==> src/rtl/des_pkg.sv <==
// DES permutation constants and the reset-table helper shared by perm_engine
// and its lookup table.
package des_pkg;

    localparam int unsigned DES_P [32] = '{
        15,  6, 19, 20, 28, 11, 27, 16,
         0, 14, 22, 25,  4, 17, 30,  9,
         1,  7, 23, 13, 31, 26,  2,  8,
        18, 12, 29,  5, 21, 10,  3, 24
    };

    // Inverse of DES_P: DES_P_INV[DES_P[i]] == i.
    localparam int unsigned DES_P_INV [32] = '{
         8, 16, 22, 30, 12, 27,  1, 17,
        23, 15, 29,  5, 25, 19,  9,  0,
         7, 13, 24,  2,  3, 28, 10, 18,
        31, 11, 21,  6,  4, 26, 14, 20
    };

    // Reset content of entry i in the given bank.
    function automatic int unsigned default_entry(
        input int unsigned win,
        input int unsigned wout,
        input int unsigned des_default,
        input int unsigned bank,
        input int unsigned i
    );
        if (des_default != 0 && win == 32 && wout == 32)
            return (bank != 0) ? DES_P_INV[i] : DES_P[i];
        return i % win;
    endfunction

endpackage

==> src/rtl/perm_table.sv <==
// Two-bank programmable permutation table with a combinational
// WIDTH_OUT-way bit-select read; bit 0 is the MSB on both words.
module perm_table
    import des_pkg::*;
#(
    parameter int unsigned WIDTH_IN    = 32,
    parameter int unsigned WIDTH_OUT   = 32,
    parameter int unsigned DES_DEFAULT = 1,
    parameter int unsigned IDX_W       = $clog2(WIDTH_IN),
    parameter int unsigned OIDX_W      = $clog2(WIDTH_OUT)
) (
    input  logic                 clk,
    input  logic                 rst,
    input  logic                 we,
    input  logic                 wbank,
    input  logic [OIDX_W-1:0]    widx,
    input  logic [IDX_W-1:0]     wsel,
    output logic                 err,
    input  logic                 rbank,
    input  logic [WIDTH_IN-1:0]  rword,
    output logic [WIDTH_OUT-1:0] rperm
);

    typedef logic [1:0][WIDTH_OUT-1:0][IDX_W-1:0] tbl_t;

    function automatic tbl_t reset_table();
        tbl_t t;
        t = '0;
        for (int unsigned b = 0; b < 2; b++)
            for (int unsigned i = 0; i < WIDTH_OUT; i++)
                t[b][i] = IDX_W'(default_entry(WIDTH_IN, WIDTH_OUT, DES_DEFAULT, b, i));
        return t;
    endfunction

    localparam tbl_t TBL_RST = reset_table();

    tbl_t        tbl;
    logic [31:0] sel_ext;
    logic [31:0] idx_ext;
    logic        wr_ok;

    assign sel_ext = 32'(wsel);
    assign idx_ext = 32'(widx);
    assign wr_ok   = (sel_ext < WIDTH_IN) && (idx_ext < WIDTH_OUT);

    always_ff @(posedge clk) begin
        if (rst) begin
            tbl <= TBL_RST;
            err <= 1'b0;
        end else begin
            err <= we & ~wr_ok;
            if (we && wr_ok)
                tbl[wbank][widx] <= wsel;
        end
    end

    // Table indices count from the MSB, vectors from the LSB.
    always_comb begin
        rperm = '0;
        for (int unsigned i = 0; i < WIDTH_OUT; i++)
            rperm[WIDTH_OUT-1-i] = rword[WIDTH_IN-1-32'(tbl[rbank][i])];
    end

endmodule

==> src/rtl/perm_engine.sv <==
// Pipelined two-bank bit-permutation engine: lookup at acceptance, then the
// S1/S2 valid/ready pipeline with full-rate backpressure handling.
module perm_engine
    import des_pkg::*;
#(
    parameter int unsigned WIDTH_IN    = 32,
    parameter int unsigned WIDTH_OUT   = 32,
    parameter int unsigned DES_DEFAULT = 1
) (
    input  logic                         clk,
    input  logic                         rst,
    input  logic                         in_valid,
    output logic                         in_ready,
    input  logic [WIDTH_IN-1:0]          in_data,
    input  logic                         in_bank,
    output logic                         out_valid,
    input  logic                         out_ready,
    output logic [WIDTH_OUT-1:0]         out_data,
    input  logic                         cfg_we,
    input  logic                         cfg_bank,
    input  logic [$clog2(WIDTH_OUT)-1:0] cfg_idx,
    input  logic [$clog2(WIDTH_IN)-1:0]  cfg_sel,
    output logic                         cfg_err
);

    localparam int unsigned IDX_W = $clog2(WIDTH_IN);

    logic                 s1_valid;
    logic                 s2_valid;
    logic                 s1_adv;
    logic                 s2_adv;
    logic                 accept;
    logic [WIDTH_OUT-1:0] s1_data;
    logic [WIDTH_OUT-1:0] perm;

    perm_table #(
        .WIDTH_IN    (WIDTH_IN),
        .WIDTH_OUT   (WIDTH_OUT),
        .DES_DEFAULT (DES_DEFAULT),
        .IDX_W       (IDX_W),
        .OIDX_W      ($clog2(WIDTH_OUT))
    ) u_table (
        .clk   (clk),
        .rst   (rst),
        .we    (cfg_we),
        .wbank (cfg_bank),
        .widx  (cfg_idx),
        .wsel  (cfg_sel),
        .err   (cfg_err),
        .rbank (in_bank),
        .rword (in_data),
        .rperm (perm)
    );

    assign s2_adv    = !s2_valid || out_ready;
    assign s1_adv    = s1_valid && s2_adv;
    assign in_ready  = !s1_valid || s1_adv;
    assign accept    = in_valid && in_ready;
    assign out_valid = s2_valid;

    // S1 captures the permuted word, so later table writes cannot alter it.
    always_ff @(posedge clk) begin
        if (rst) begin
            s1_valid <= 1'b0;
            s2_valid <= 1'b0;
            s1_data  <= '0;
            out_data <= '0;
        end else begin
            if (accept) begin
                s1_valid <= 1'b1;
                s1_data  <= perm;
            end else if (s1_adv) begin
                s1_valid <= 1'b0;
            end
            if (s2_adv) begin
                s2_valid <= s1_valid;
                if (s1_valid)
                    out_data <= s1_data;
            end
        end
    end

endmodule
==> config.mk <==
export PLATFORM = asap7
export DESIGN_NAME = perm_engine
export DESIGN_NICKNAME = d
export VERILOG_FILES = /design/src/rtl/des_pkg.sv /design/src/rtl/perm_table.sv /design/src/rtl/perm_engine.sv
export SDC_FILE = /design/constraint.sdc
export NUM_CORES = 2
export LEC_CHECK = 0
export BUFFER_PORTS_ARGS = -buffer_cell BUFx2_ASAP7_75t_R
export CORE_ASPECT_RATIO = 0.7
export CORE_MARGIN = 2.5
export CORE_UTILIZATION = 55
export CORNER = TC
export CTS_CLUSTER_SIZE = 24
export DETAILED_ROUTE_END_ITERATION = 12
export PLACE_DENSITY = 0.85
export REMOVE_ABC_BUFFERS = 1
export SKIP_CTS_REPAIR_TIMING = 1
export SLEW_MARGIN = 10
export SYNTH_ARGS = -nofsm -noshare
export SYNTH_HDL_FRONTEND = slang
export SYNTH_SLANG_ARGS = --single-unit
==> constraint.sdc <==
# times in ps, capacitances in fF
create_clock -name clk -period 415 [get_ports clk]
set_clock_uncertainty 10 [all_clocks]
set_input_delay 83 -clock clk [delete_from_list [all_inputs] [get_ports clk]]
set_output_delay 83 -clock clk [all_outputs]
set_load 1 [all_outputs]
==> asap7_excerpts/config.mk <==
# Some lines of asap7/config.mk
# A value set with ?= is a default, which the design's own settings replace.
export DONT_USE_CELLS          = *x1p*_ASAP7* *xp*_ASAP7*
export DONT_USE_CELLS          += SDF* ICG*
export MIN_ROUTING_LAYER       ?= M2
export MIN_CLK_ROUTING_LAYER   ?= M4
export MAX_ROUTING_LAYER       ?= M7
==> asap7_excerpts/tech.lef <==
# Some lines of asap7/lef/asap7_tech_1x_201209.lef
LAYER M2
  TYPE ROUTING ;
  DIRECTION HORIZONTAL ;
  WIDTH 0.018 ;
  PITCH 0.045 0.036 ;
END M2
LAYER M3
  TYPE ROUTING ;
  DIRECTION VERTICAL ;
  PITCH 0.036 ;
  WIDTH 0.018 ;
END M3
LAYER M4
  TYPE ROUTING ;
  DIRECTION HORIZONTAL ;
  PITCH 0.048 ;
  WIDTH 0.024 ;
END M4
LAYER M5
  TYPE ROUTING ;
  DIRECTION VERTICAL ;
  PITCH 0.048 ;
  WIDTH 0.024 ;
END M5
LAYER M6
  TYPE ROUTING ;
  DIRECTION HORIZONTAL ;
  PITCH 0.064 ;
  WIDTH 0.032 ;
END M6
LAYER M7
  TYPE ROUTING ;
  DIRECTION VERTICAL ;
  PITCH 0.064 ;
  WIDTH 0.032 ;
  TYPE ROUTING ;
  DIRECTION VERTICAL ;
END M7
# Some lines of asap7/lef/asap7sc7p5t_28_R_1x_220121a.lef
SITE asap7sc7p5t
  CLASS CORE ;
  SIZE 0.054 BY 0.270 ;
END asap7sc7p5t
==> asap7_excerpts/setRC.tcl <==
# Some lines of asap7/setRC.tcl
# Resistance in kohm and capacitance in fF, per um of wire. Final timing uses extracted values instead.
set_layer_rc -layer M2 -resistance 4.62311E-02 -capacitance 1.84542E-01
set_layer_rc -layer M3 -resistance 3.63251E-02 -capacitance 1.53955E-01
set_layer_rc -layer M4 -resistance 2.03083E-02 -capacitance 1.89434E-01
set_layer_rc -layer M5 -resistance 1.93005E-02 -capacitance 1.71593E-01
set_layer_rc -layer M6 -resistance 1.18619E-02 -capacitance 1.76146E-01
set_layer_rc -layer M7 -resistance 1.25311E-02 -capacitance 1.47030E-01
set_wire_rc -signal -resistance 3.23151E-02 -capacitance 1.73323E-01
set_wire_rc -clock -resistance 5.13971E-02 -capacitance 1.44549E-01
==> asap7_excerpts/cells.lib <==
/* An excerpt, not the whole library; the values are those that the flow read. Cells: for some kinds
   of gate, the type with the most instances after synthesis. Some cells of the worst setup path
   after synthesis are included. Delay tables are given for some arcs of that path. Units and
   nominal conditions, the same in each file, are given once. Other cells, attributes and tables are
   omitted. */
/* asap7/lib/NLDM/asap7sc7p5t_AO_RVT_TT_nldm_211120.lib.gz */
library (asap7sc7p5t_AO_RVT_TT_nldm_211120) {
  delay_model : table_lookup;
  capacitive_load_unit (1,ff);
  leakage_power_unit : "1pW";
  time_unit : "1ps";
  voltage_unit : "1V";
  nom_temperature : 25;
  nom_voltage : 0.7;
  operating_conditions (PVT_0P7V_25C) {
    process : 1;
    temperature : 25;
    voltage : 0.7;
  }
  lu_table_template (delay_template_7x7_x1) {
    variable_1 : input_net_transition;
    variable_2 : total_output_net_capacitance;
  }
  cell (AO21x1_ASAP7_75t_R) {
    area : 0.08748;
    leakage_power () {
      value : 121.333;
    }
    pin (Y) {
      direction : output;
      function : "(A1 * A2) + (B)";
    }
    pin (A1) {
      direction : input;
      capacitance : 0.556025;
    }
    pin (A2) {
      direction : input;
      capacitance : 0.57002;
    }
    pin (B) {
      direction : input;
      capacitance : 0.570737;
    }
  }
  cell (AOI21x1_ASAP7_75t_R) {
    area : 0.11664;
    pin (Y) {
      direction : output;
      function : "(!A1 * !B) + (!A2 * !B)";
      timing () {
        related_pin : "A1";
        timing_sense : negative_unate;
        timing_type : combinational;
        cell_rise (delay_template_7x7_x1) {
          index_1 ("5, 10, 20, 40, 80, 160, 320");
          index_2 ("0.36, 0.72, 1.44, 2.88, 5.76, 11.52, 23.04");
          values ( \
            "8.22399, 9.76198, 12.7172, 18.4167, 29.631, 51.928, 96.4664", \
            "9.4793, 11.0027, 13.9756, 19.7324, 31.0021, 53.3398, 97.9314", \
            "11.3523, 13.1862, 16.4899, 22.2574, 33.635, 56.0495, 100.545", \
            "14.0244, 16.2676, 20.1967, 27.066, 38.7575, 61.2457, 105.968", \
            "17.652, 20.5983, 25.655, 34.1031, 48.176, 71.9546, 116.575", \
            "22.6712, 26.352, 33.1994, 44.1674, 61.6613, 90.2957, 138.16", \
            "30.0148, 35.0415, 43.6457, 58.3242, 81.2766, 117.094, 175.025" \
          );
        }
      }
    }
    pin (A1) {
      direction : input;
      capacitance : 1.11252;
    }
    pin (A2) {
      direction : input;
      capacitance : 0.963289;
    }
    pin (B) {
      direction : input;
      capacitance : 1.13437;
    }
  }
}
/* asap7/lib/NLDM/asap7sc7p5t_INVBUF_RVT_TT_nldm_220122.lib.gz */
library (asap7sc7p5t_INVBUF_RVT_TT_nldm_211120) {
  cell (BUFx2_ASAP7_75t_R) {
    area : 0.0729;
    leakage_power () {
      value : 136.426;
    }
    pin (Y) {
      direction : output;
      function : "A";
    }
    pin (A) {
      direction : input;
      capacitance : 0.534279;
    }
  }
}
/* asap7/lib/NLDM/asap7sc7p5t_SIMPLE_RVT_TT_nldm_211120.lib.gz */
library (asap7sc7p5t_SIMPLE_RVT_TT_nldm_211120) {
  lu_table_template (delay_template_7x7_x1) {
    variable_1 : input_net_transition;
    variable_2 : total_output_net_capacitance;
  }
  cell (NAND2x1_ASAP7_75t_R) {
    area : 0.08748;
    leakage_power () {
      value : 91.2355;
    }
    pin (Y) {
      direction : output;
      function : "(!A) + (!B)";
    }
    pin (A) {
      direction : input;
      capacitance : 0.990183;
    }
    pin (B) {
      direction : input;
      capacitance : 0.990331;
    }
  }
  cell (OR3x1_ASAP7_75t_R) {
    area : 0.08748;
    pin (Y) {
      direction : output;
      function : "(A) + (B) + (C)";
      timing () {
        related_pin : "C";
        timing_sense : positive_unate;
        timing_type : combinational;
        cell_fall (delay_template_7x7_x1) {
          index_1 ("5, 10, 20, 40, 80, 160, 320");
          index_2 ("0.72, 1.44, 2.88, 5.76, 11.52, 23.04, 46.08");
          values ( \
            "27.9606, 31.5357, 37.4773, 47.77, 66.8839, 104.335, 178.991", \
            "29.074, 32.6708, 38.621, 48.8835, 68.0187, 105.477, 180.134", \
            "31.1625, 34.7543, 40.6799, 50.9759, 70.111, 107.56, 182.219", \
            "34.8504, 38.4776, 44.4442, 54.7112, 73.8859, 111.315, 185.969", \
            "40.131, 43.9123, 50.0861, 60.5315, 79.814, 117.305, 191.944", \
            "47.9471, 51.9898, 58.5046, 69.3361, 88.8213, 126.511, 201.259", \
            "60.1479, 64.6324, 71.6151, 82.9485, 102.859, 140.383, 215.225" \
          );
        }
      }
    }
    pin (A) {
      direction : input;
      capacitance : 0.591509;
    }
    pin (B) {
      direction : input;
      capacitance : 0.553062;
    }
    pin (C) {
      direction : input;
      capacitance : 0.553348;
    }
  }
}
# Yosys cells after proc, flatten, opt, wreduce, memory -nomap -nowiden
# Index checks and enable logic that the tools add are counted.
[word_totals]
regBits = 387
[classes]
n_reduce_logical = 12
magnitude_cmp = 39
addsub = 32
muxes = 73
n_bitwise = 2
[op_table]
columns = ["op", "n"]
rows = [
  ["$lt 32x6->1 const B", 32],
  ["$mux 160", 3],
  ["$bwmux 320", 1],
  ["$sub 5x5->6 const A", 32],
  ["$bmux 1 s5", 32],
  ["$demux 160 s1", 1],
  ["$mux 1", 34],
  ["$demux 5 s5", 1],
  ["$lt 5x6->1 const B", 3],
  ["$logic_and 1x1->1", 6],
  ["$ge 5x1->1 const B", 1],
  ["$mux 5", 1],
  ["$lt 1x2->1 const B", 2],
  ["$logic_not 1->1", 2],
  ["$logic_or 1x1->1", 2],
  ["$reduce_and 2->1", 1],
  ["$reduce_bool 2->1", 1],
  ["$and 1x1->1", 1],
  ["$ge 1x1->1 const B", 1],
  ["$not 1->1", 1],
]

# Longest topological paths before layout
[logic_depth]
word_depth = 7
ltp_mapped = 10

# Modules after synthesis
# A second synthesis with hierarchy kept.
[hier_totals]
cells_unflattened = 4048
hier_area_um2 = 479.478
[modules_own_cells]
columns = ["mod", "seq_area_each_um2", "n_inst", "area_per_inst_um2", "cells_per_inst"]
rows = [
  ["perm_table", 93.312, 1, 438.916, 3756],
  ["perm_engine", 19.246, 1, 40.562, 292],
]

# Worst setup path after synthesis
# OpenSTA, ideal clock, no wires.
[synth_timing]
kind = "input -> register"
startpoint = "input in_bank"
endpoint = "register s1_data[30]"
arrival_ps = 322.9
setup_ps = 20.1
setup_slack_ps = 62.0
stages = 9
path_cell_list = "BUFx12f > BUFx4f > NAND2x1 > OAI21x1 > BUFx3 > OA211x2 > OR3x1 > AOI21x1 > OA211x2"
[synth_between]
elab_chain_len = 5
[synth_rtl]
columns = ["element", "line_no", "text"]
rows = [
  ["from (decl)", "perm_engine.sv:15", "input logic in_bank,"],
  ["$mux 160 (2 in a row)", "--", ""],
  ["$sub 5x5->6", "perm_table.sv:61", "rperm[WIDTH_OUT-1-i] = rword[WIDTH_IN-1-32'(tbl[rbank][i])];"],
  ["$bmux 1 s5", "perm_table.sv:61", ""],
  ["$mux 1 (not written as such)", "perm_table.sv:61", ""],
  ["to (signal assigned)", "perm_engine.sv:71", "s1_data <= perm;"],
  ["to (decl)", "perm_engine.sv:33", "logic [WIDTH_OUT-1:0] s1_data;"],
]
# Every way passes these cells. The select of a mux whose other input is x is not followed.
# A chain may end at the register's enable or synchronous reset.

# Final worst setup path
[layout_timing]
startpoint = "register u_table.tbl[120] (netlist name)"
endpoint = "register s1_data[7]"
[layout_between]
elab_chain_len = 5
[layout_rtl]
columns = ["element", "line_no", "text"]
rows = [
  ["from (decl)", "perm_table.sv:37", "tbl_t tbl;"],
  ["from (signal, indexed assignment)", "perm_table.sv:53", "tbl[wbank][widx] <= wsel;"],
  ["$mux 160 (2 in a row)", "--", ""],
  ["$sub 5x5->6", "perm_table.sv:61", ""],
  ["$bmux 1 s5", "perm_table.sv:61", ""],
  ["$mux 1 (not written as such)", "perm_table.sv:61", ""],
]
# Every way passes these cells. The select of a mux whose other input is x is not followed.

# Use of the excerpt's cells after synthesis
[synth_cells_by_type]
columns = ["cell_type", "n", "total_area_um2"]
rows = [
  ["NAND2x1", 949, 83.019],
  ["BUFx2", 546, 39.803],
  ["AO21x1", 419, 36.654],
  ["AOI21x1", 292, 34.059],
  ["OR3x1", 185, 16.184],
  ["types not in the excerpt (38)", 2507, 346.435],
  ["all cells", 4898, 556.154],
]

# Slew, load and delay along the worst setup path after synthesis
# OpenSTA, ideal clock, no wires.
[synth_path_start]
kind = "input -> register"
input_arrival_ps = 83.0
[synth_arcs]
columns = ["cell_type", "arc", "edges", "input_slew_ps", "fanout", "load_fF", "cell_delay_ps", "out_arrival_ps"]
rows = [
  ["BUFx12f", "A->Y", "fall->fall", 0.0, 9, 11.24, 16.6, 99.6],
  ["BUFx4f", "A->Y", "fall->fall", 12.0, 10, 6.40, 23.6, 123.2],
  ["NAND2x1", "B->Y", "fall->rise", 15.4, 2, 1.82, 16.7, 139.9],
  ["OAI21x1", "B->Y", "rise->fall", 31.1, 9, 8.98, 40.6, 180.5],
  ["BUFx3", "A->Y", "fall->fall", 61.6, 10, 6.12, 39.7, 220.1],
  ["OA211x2", "A2->Y", "fall->fall", 19.9, 1, 0.55, 33.3, 253.5],
  ["OR3x1", "C->Y", "fall->fall", 12.5, 1, 1.11, 31.6, 285.0],
  ["AOI21x1", "A1->Y", "fall->rise", 14.7, 1, 0.48, 10.9, 296.0],
  ["OA211x2", "A1->Y", "rise->rise", 16.5, 1, 0.56, 26.9, 322.9],
]
[synth_capture]
arrival_ps = 322.9
t_required_ps = 384.9
setup_slack_ps = 62.0

==> impl_metrics.env <==
export IMPL_worstSetupPathType="reg2reg"
export IMPL_drt_initial_drc_count=2133
export IMPL_placement_io_buffers=82
export IMPL_firstDrtPassIters=5
export IMPL_whs_ps=5.73
export IMPL_timing_fmax_mhz=2930
export IMPL_die_area_mm2=0.00136
export IMPL_crit_buf_inv=1
export IMPL_yosysTopAreaCell="DFFHQNx1"
export IMPL_fin_crit_sh_pct=82.1
export IMPL_grt_setup_unrepaired="no"
export IMPL_grt_overflow=0
export IMPL_ys_async_sr_fraction_pct=0
export IMPL_hp_class="in2reg"
export IMPL_wl_per_cell_um=3.30
export IMPL_finalNetCount=4741
export IMPL_ys_warn_count=1
export IMPL_cts_sinks=386
export IMPL_cts_tree="built"
export IMPL_worst_ep_required_time_ps=494
export IMPL_ys_seq_elements=386
export IMPL_slew_viol_final=0
export IMPL_placedCellCount=4910
export IMPL_dieHeight_um=31.6
export IMPL_initial_core_util_pct=55.9
export IMPL_place_hpwl_mm=10.8
export IMPL_synth_commonest_cells="NAND2x1, BUFx2, AO21x1"
export IMPL_tightest_slew_ps=169
export IMPL_yosysMostFrequentCell="NAND2x1"
export IMPL_grt_first_pass_wirelength_mm=23.8
export IMPL_leakage_uw=0.510
export IMPL_avgViaCountPerCell=10.2
export IMPL_synth_flop_cell="DFFHQNx1"
export IMPL_syn_avg_cell_area_um2=0.114
export IMPL_powerDensity_mw_per_mm2=4920
export IMPL_design_area_um2=565
export IMPL_n_antenna_cell=0
export IMPL_final_setup_viol_count=0
export IMPL_synth_area_um2=556
export IMPL_crit_slowest_cell="DFFHQNx1"
export IMPL_max_vdd_ir_drop_mv=5.04
export IMPL_grt_start_max_net_pins=90
export IMPL_path_cells="BUFx3 > NAND2x1 > AO32x1 > OA21x2 > AO221x1 > OA22x2 > AOI21x1 > OR3x1"
export IMPL_cts_htree_levels=1
export IMPL_crit_fanout=14
export IMPL_routabilityCongestion=0.634
export IMPL_clk_path_buf_depth=3
export IMPL_status="completed"
export IMPL_cp_start_kind="register"
export IMPL_synthTopCellsByArea="DFFHQNx1, NAND2x1, OA211x2"
export IMPL_post_route_util_pct=56.8
export IMPL_numCtsBuffers=22
export IMPL_drive_gt1_share_pct=30.1
export IMPL_num_io_pins=84
export IMPL_crit_path_end_kind="register"
export IMPL_chipWidth_um=43.0
export IMPL_hold_viol=0
export IMPL_grt_pass1_vias=41598
export IMPL_netlist_area_leader_share_pct=20.2
export IMPL_syn2layout_area_growth_pct=1.56
export IMPL_max_cap_violations=0
export IMPL_vias=50260
export IMPL_wirelength_mm=16.3
export IMPL_core_um2=994
export IMPL_insertion_delay_ps=102
export IMPL_relSlewSlack_pct=47.1
export IMPL_synth_cells=4898
export IMPL_cp_top_family="compound AO/OA/AOI/OAI gates"
export IMPL_rows=97
export IMPL_antenna_left=0
export IMPL_grt_usage_pct=13.5
export IMPL_cts_root_buffer="BUFx8"
export IMPL_clk_pin_slew_ps=20
export IMPL_dpl_instance_area_um2=555
export IMPL_arrival_ps=420
export IMPL_cpPeakStageDelay_ps=113
export IMPL_ys_seq_area_share_pct=20.2
export IMPL_post_route_min_period_ps=341
export IMPL_layoutNonFillerInstCount=4950
export IMPL_drc=0
export IMPL_synth_cell_types=43
export IMPL_rrSetupSlack_ps=74
==> final cells by class <==
class	instances	area, µm²
Fill cell	4772	429
Multi-Input combinational cell	3742	391
Sequential cell	386	113
Timing Repair Buffer	365	37.1
Clock buffer	31	8.43
Inverter	174	7.83
Tap cell	243	7.09
Clock inverter	8	0.831
Tie cell	1	0.0437
==> worst min-delay path, delay by kind of cell <==
family,cells,cell delay [ps]
buffers and inverters,1,15
AND/OR/NAND/NOR,1,23
AO/OA/AOI/OAI,1,11
==> per-stage QoR <==
step | worst slack, ps | TNS, ps | power, µW
after global routing | 66.5 | 0 | 2820
after detailed placement | 8.69 | 0 | 1920
after floorplan | -295 | -58056 | 1650
after CTS | 75.7 | 0 | 2750
after global placement | 10.9 | 0 | 1910
final | 74.2 | 0 | 2780
==> where the power goes <==
group | total, µW | leakage (µW) | switching [µW] | internal (µW)
clock | 874 | 0.0141 | 436 | 437
sequential | 1150 | 0.0837 | 18.8 | 1130
combinational | 757 | 0.412 | 439 | 318
total | 2780 | 0.510 | 894 | 1880
==> cells in the final DEF, fill, tap and decap left out, types with 3 or more instances in the layout <==
cell type  instances
BUFx24             5
NOR2x1            62
AO222x2            3
NAND2x1          949
NOR3x1             3
OR4x1             31
AOI221x1           6
OR2x2            160
AO221x1          199
AO211x2            8
OAI21x1           34
AND4x1            12
INVx1            170
OAI22x1           50
OR3x1            185
OA22x2            46
AOI22x1           21
AOI21x1          292
DFFHQNx1         386
INVx5              3
AND2x2           174
AO32x1           173
BUFx4f             4
BUFx8              4
AOI211x1          55
BUFx2             70
OA211x2          371
BUFx3            215
AO22x1           177
BUFx10             9
BUFx6f            68
OA21x2           238
AND3x1            62
AO21x1           419
BUFx16f           20
==> metal layers <==
layer  track usage, %  routed length [µm]  vias up
M7                  0                   0        -
M6                  0                  51        0
M5               2.33                 557       49
M4               6.17                3690      652
M3               25.8                7270     6044
M2               31.5                4760    26051
M1                  -                   -    17464
==> sequential cells by signal, summed over array words and instances (netlist names) <==
| name | cells |
|---|---|
| out_valid | 1 |
| out_data | 32 |
| s1_valid | 1 |
| u_table.tbl | 320 |
| s1_data | 32 |
==> cell families (layout without fill, tap and decap cells) <==
kind of cell,after synthesis,count (layout),synth area share (%)
AO/OA/AOI/OAI,2098,2098,44.2
buffers and inverters,769,578,9.46
flip-flops,386,386,20.2
other,1,1,0.00786
AND/OR/NAND/NOR,1644,1644,26.1
==> worst paths after layout <==
path | from | end | cells after the start
setup / recovery | u_table.tbl[120] | s1_data[7] | 8
hold / removal | out_ready | s1_valid | 3
setup reg to reg | u_table.tbl[120] | s1_data[7] | 8
hold reg to reg | u_table.tbl[73] | u_table.tbl[73] | 2
(Power assumes the default switching activity.)
